==> src/rtl/bus_responder.sv <==
// Memory-mapped bus responder: byte RAM, a 16-bit timer with a latched high byte,
// and a 4-entry output FIFO, all behind a single registered read port.
module bus_responder #(
  parameter int          RAM_AW  = 9,
  parameter logic [15:0] IO_BASE = 16'hD000
) (
  input  logic        CLK,
  input  logic        R,
  input  logic [15:0] ADDR,
  input  logic        WE,
  input  logic [7:0]  DIN,
  output logic [7:0]  DOUT,
  output logic [7:0]  OUT_DATA,
  output logic        OUT_VALID,
  input  logic        OUT_READY
);

  localparam int RAM_DEPTH = 1 << RAM_AW;

  logic [7:0]  mem [RAM_DEPTH];
  logic [7:0]  fifo_mem [4];
  logic [15:0] counter;
  logic [7:0]  hi_shadow;
  logic        ten;
  logic [1:0]  head;
  logic [1:0]  tail;
  logic [2:0]  count;
  logic        ovf;

  logic       in_ram;
  logic       in_io;
  logic       sel_tlo;
  logic       sel_thi;
  logic       sel_stat;
  logic       sel_fifo;
  logic       sel_ctrl;
  logic       full;
  logic       empty;
  logic       pop;
  logic       push_req;
  logic       push;
  logic       overflow;
  logic [7:0] rd_data;

  assign in_ram   = (ADDR >> RAM_AW) == 16'd0;
  assign in_io    = ADDR[15:3] == IO_BASE[15:3];
  assign sel_tlo  = in_io && ADDR[2:0] == 3'd0;
  assign sel_thi  = in_io && ADDR[2:0] == 3'd1;
  assign sel_stat = in_io && ADDR[2:0] == 3'd2;
  assign sel_fifo = in_io && ADDR[2:0] == 3'd3;
  assign sel_ctrl = in_io && ADDR[2:0] == 3'd4;

  // A push into a full FIFO is still accepted when the head leaves on the same edge.
  assign full     = count == 3'd4;
  assign empty    = count == 3'd0;
  assign pop      = !empty && OUT_READY;
  assign push_req = WE && sel_fifo;
  assign push     = push_req && (!full || pop);
  assign overflow = push_req && full && !pop;

  assign OUT_VALID = !empty;
  assign OUT_DATA  = empty ? 8'h00 : fifo_mem[head];

  always_comb begin
    rd_data = 8'hFF;
    if (in_ram) begin
      rd_data = mem[ADDR[RAM_AW-1:0]];
    end else if (sel_tlo) begin
      rd_data = counter[7:0];
    end else if (sel_thi) begin
      rd_data = hi_shadow;
    end else if (sel_stat) begin
      rd_data = {5'b0, ovf, full, empty};
    end else if (sel_fifo) begin
      rd_data = 8'h00;
    end else if (sel_ctrl) begin
      rd_data = {7'b0, ten};
    end
  end

  // RAM and FIFO storage carry no reset; RAM must survive reset and FIFO slots are masked by count.
  always_ff @(posedge CLK) begin
    if (WE && in_ram) mem[ADDR[RAM_AW-1:0]] <= DIN;
  end

  always_ff @(posedge CLK) begin
    if (push) fifo_mem[tail] <= DIN;
  end

  always_ff @(posedge CLK or negedge R) begin
    if (!R) begin
      DOUT      <= 8'h00;
      counter   <= 16'h0000;
      hi_shadow <= 8'h00;
      ten       <= 1'b0;
      head      <= 2'd0;
      tail      <= 2'd0;
      count     <= 3'd0;
      ovf       <= 1'b0;
    end else begin
      DOUT <= rd_data;
      if (sel_tlo) hi_shadow <= counter[15:8];

      // Clear beats increment; the increment uses the enable held before this edge.
      if (WE && sel_ctrl && DIN[1]) counter <= 16'h0000;
      else if (ten)                 counter <= counter + 16'd1;
      if (WE && sel_ctrl) ten <= DIN[0];

      if (pop)  head <= head + 2'd1;
      if (push) tail <= tail + 2'd1;
      case ({push, pop})
        2'b10:   count <= count + 3'd1;
        2'b01:   count <= count - 3'd1;
        default: count <= count;
      endcase

      if (overflow)      ovf <= 1'b1;
      else if (sel_stat) ovf <= 1'b0;
    end
  end

endmodule

==> config.mk <==
export PLATFORM = ihp-sg13g2
export DESIGN_NAME = bus_responder
export DESIGN_NICKNAME = d
export VERILOG_FILES = /design/src/rtl/bus_responder.sv
export SDC_FILE = /design/constraint.sdc
export NUM_CORES = 2
export LEC_CHECK = 0
export CAP_MARGIN = 20
export CORE_MARGIN = 24
export CORE_UTILIZATION = 40
export DETAILED_ROUTE_END_ITERATION = 8
export DONT_BUFFER_PORTS = 1
export PLACE_DENSITY = 0.66
export SLEW_MARGIN = 15
export SYNTH_ARGS = -nofsm -noshare
export SYNTH_HDL_FRONTEND = slang
export SYNTH_MEMORY_MAX_BITS = 65536
export SYNTH_SLANG_ARGS = --single-unit
==> constraint.sdc <==
create_clock -name CLK -period 2.8 [get_ports CLK]
set_input_delay 0.14 -clock CLK [delete_from_list [all_inputs] [get_ports CLK]]
set_output_delay 0.14 -clock CLK [all_outputs]
set_load 0.03 [all_outputs]
==> summary.txt <==
Worst setup path
  • Worst path max stage delay: 0.47 ns
  • Timing startpoint of the critical path: DIN[2]
  • Required time of the critical path: 3.26 ns
  • Classification of the worst setup path: in -> reg
  • Crit start category: input pin
  • Worst-path cell chain: dlygate4sd3_1, buf_8, buf_1, buf_8, buf_1, buf_1, buf_8, buf_1, buf_1, buf_1, buf_1, buf_1, mux2_1
  • Cell type of the slowest stage on the worst timing path: dlygate4sd3_1
  • Buf+Inv Stages, Crit Path: 12
  • Crit path arrival time: 3.21 ns
  • Most used cell, CP: buf_1
  • Setup crit end kind: register
  • Maximum fanout encountered on the critical timing path: 8
  • Reg-to-reg critical path startpoint: mem[58][2]$_DFFE_PP_
  • Cell type group with the largest total delay on the critical path: buffers and inverters

Timing
  • Final setup margin: 0.0426 ns
  • Final hold violation count: 114
  • Slew Viols, Final: 0
  • Layout Skew: 0.0390 ns
  • Max-fanout violation count: 5
  • Maximum clock frequency: 0.363 GHz
  • Tightest hold margin: -0.120 ns
  • Worst slew margin: 60.0%
  • Period utilization: 98.5%
  • Worst slew pin tran: 1.00 ns
  • Final-report setup violation count: 0
  • Min Clock Period, post-route: 2.76 ns

Detailed routing
  • Number of vias after detailed routing: 123960
  • Number of nets still failing antenna checks after routing: 0
  • Total wire length: 912 mm
  • Routed wire length per instance: 46.8 um
  • Count of unresolved DRC violations after routing: 0
  • Iteration-0 DRC Markers: 8258
  • Number of vias per cell after detailed routing: 6.36
  • Drt first pass iters: 5

CTS
  • TritonCTS Buffers: 719
  • CTS clk-pin slew, worst paths: 0.02 ns
  • TritonCTS clock tree: built
  • Depth of the CTS H-tree: 7
  • Clock root buffer master: buf_16
  • Total clock sinks: 4169
  • Maximum clock insertion buffer count: 5
  • Clock Latency Late Sink: 0.58 ns

Global routing
  • Aggregate global routing overflow: 0
  • Initial antenna violation count: 29
  • Via count of the first global-routing pass: 131248
  • Overall track demand over capacity in global routing: 11.4%
  • Maximum number of pins on one net before global-route repair: 179
  • Wire length of the first global-routing pass: 1240 mm

Synthesis
  • Share of the yosys chip area belonging to registers: 57.0%
  • Area leader, netlist: dfrbpq_1
  • Avg Synthesized Cell Area: 27.2 um2
  • Netlist area before placement: 358000 um2
  • Distinct cell type count after synthesis: 39
  • Synth warn: 1
  • Yosys top cell area share: 57.0%
  • Synth Register Bits: 4169
  • Post-Syn Instances: 13150
  • Synth area leaders: dfrbpq_1 (57%), mux2_1 (22%), mux4_1 (11%)

Power
  • Leakage power of the design: 31400 nW
  • Max rail drop VDD: 13.4 mV
  • Total power draw: 143 mW
  • Power density cells: 323 nW/um2

Die
  • Number of placement rows: 249
  • Die area: 988000 um2
  • Tap Count: 0
  • Overall die width: 994 um
  • Standard cell core area: 890000 um2
  • Starting density of the core: 40.2%
  • Total I/O pin count: 45
  • Die boundary height: 994 um

Placed design
  • HPWL after detailed placement: 683 mm
  • Placer congestion estimate: 0.578
  • Dpl ws: -2.23 ns
  • Area after detailed placement: 406000 um2
  • Buffers on Ports: 0

Cells and area
  • Area taken by flip-flops and latches: 204000 um2
  • Final instance area: 444000 um2
  • Area Growth Syn to Fin: 24.1%
  • Area used by multi-input combinational logic: 135000 um2
  • Share of layout cells above drive strength 1: 11.9%
  • Fill cell total of the finished layout: 46113
  • Fin nets: 19509

Outcome
  • Violations in the final reports: hold timing, fanout limit
  • Run status: complete, but fails checks

Worst hold path
  • Type of the worst min-delay path: in -> reg
  • Hold Path Origin: DIN[1]

Flow run
  • Number of max-capacitance violations reported: 0
[cell families (layout without fill, tap and decap cells)]
kind of cell	count (synthesis)	in the layout	share of synthesized area, %
DFF	4169	4169	57.0
AOI/OAI and AO/OA	594	594	1.69
other	1	4140	0.00203
buffers and inverters	1636	3851	5.21
muxes	5348	5348	32.7
and+or+nand+nor	1381	1381	3.23
xor gates and xnor gates	21	21	0.0851
[synth_stat cells (all sizes together)]
cell,number
nand2b,210
or4,3
a21o,17
mux2,4337
nor4,37
and4,12
and2,46
nor2,549
nand2,225
nand3b,8
mux4,1011
a21oi,71
or3,7
xor2,8
or2,13
a221oi,41
and3,14
buf,1612
nor2b,17
tiehi,1
nor3,51
dfrbpq,4169
nand3,134
inv,24
nand4,55
o21ai,248
a22oi,217
xnor2,13
[flip-flops by register name, indices dropped and copies added, names as in the netlist]
register / count
count: 3
tail: 2
hi_shadow: 8
ovf: 1
ten: 1
mem: 4096
fifo_mem: 32
head: 2
DOUT: 8
counter: 16
[repair_timing]
| action | in CTS | in global routing |
|---|---|---|
| setup buffers | 1 | 7 |
| hold buffers | 254 | 3 |
| endpoints found under the setup margin | 356 | 281 |
| endpoints found under the hold margin | 701 | 6 |
| pin swaps | 7 | 14 |
| resized for setup | 74 | 65 |
[cell usage in the layout, fill, tap and decap left out, types with 7 or more instances in the layout]
master,synthesis,routed
nor3_1,50,47
nand2b_1,210,210
or3_1,7,7
nor4_1,34,30
inv_1,21,21
dlygate4sd3_1,0,257
buf_4,619,389
xor2_1,8,8
dfrbpq_1,4169,4169
tiehi,1,4128
or2_1,13,13
mux4_1,1011,1011
nor2_1,542,537
and4_1,10,10
mux2_1,4336,4334
nand4_1,55,55
nor2b_1,17,17
nand3_1,134,134
a22oi_1,217,217
buf_16,1,770
nor2_2,7,12
o21ai_1,248,248
a221oi_1,41,41
buf_8,101,708
and3_1,13,13
antennanp,0,12
xnor2_1,13,13
buf_2,356,404
nand3b_1,8,8
a21oi_1,71,71
a21o_1,17,16
nor4_2,3,7
nand2_1,225,221
buf_1,535,1297
and2_1,46,46
[metrics by stage]
| step | hold WS (ns) | std cells | util [%] | setup TNS (ns) |
|---|---|---|---|---|
| finish | -0.120 | 19504 | 49.9 | 0 |
| global route | 0.0187 | 19492 | 49.9 | -15.60 |
| CTS | 0.00107 | 19429 | 49.8 | -0.0219 |
| detailed placement | 0.264 | 18448 | 45.6 | -2223.47 |
| global placement | 0.261 | 18448 | 45.6 | -2036.48 |
| floorplan | 0.237 | 17277 | - | 0 |
[power breakdown]
| part | internal, mW | total (mW) | switching (mW) |
|---|---|---|---|
| combinational | 2.39 | 5.45 | 3.06 |
| sequential | 80.7 | 80.7 | 0.0199 |
| clock | 37.9 | 57.2 | 19.3 |
[final cells by class]
type / instances / area share (%)
Clock inverter: 2 / 0.00245
Antenna cell: 12 / 0.0147
Timing Repair Buffer: 3095 / 9.33
Sequential cell: 4169 / 46.0
Tie cell: 4128 / 6.74
Inverter: 24 / 0.0339
Clock buffer: 730 / 7.45
Multi-Input combinational cell: 7344 / 30.4
[per-layer routing]
layer	global-route usage, %	routed length, um
Metal2	25.2	430000
Metal3	19.8	427000
Metal4	1.18	49100
Metal5	0.129	5530
[path summary, 6_finish.rpt]
check / end / slack, ns / cells after the start
worst max-delay path: mem[242][2]$_DFFE_PP_ / 0.04 / 13
worst min-delay path: mem[472][1]$_DFFE_PP_ / -0.12 / 1
worst max register to register: DOUT[2]$_DFF_PN0_ / 0.58 / 9
worst min register to register: head[1]$_DFFE_PN0P_ / 0.29 / 1
max in group asynchronous: DOUT[2]$_DFF_PN0_ / 1.33 / 6
min in group asynchronous: count[1]$_DFFE_PN0P_ / 0.42 / 2
(Power assumes the default switching activity.)
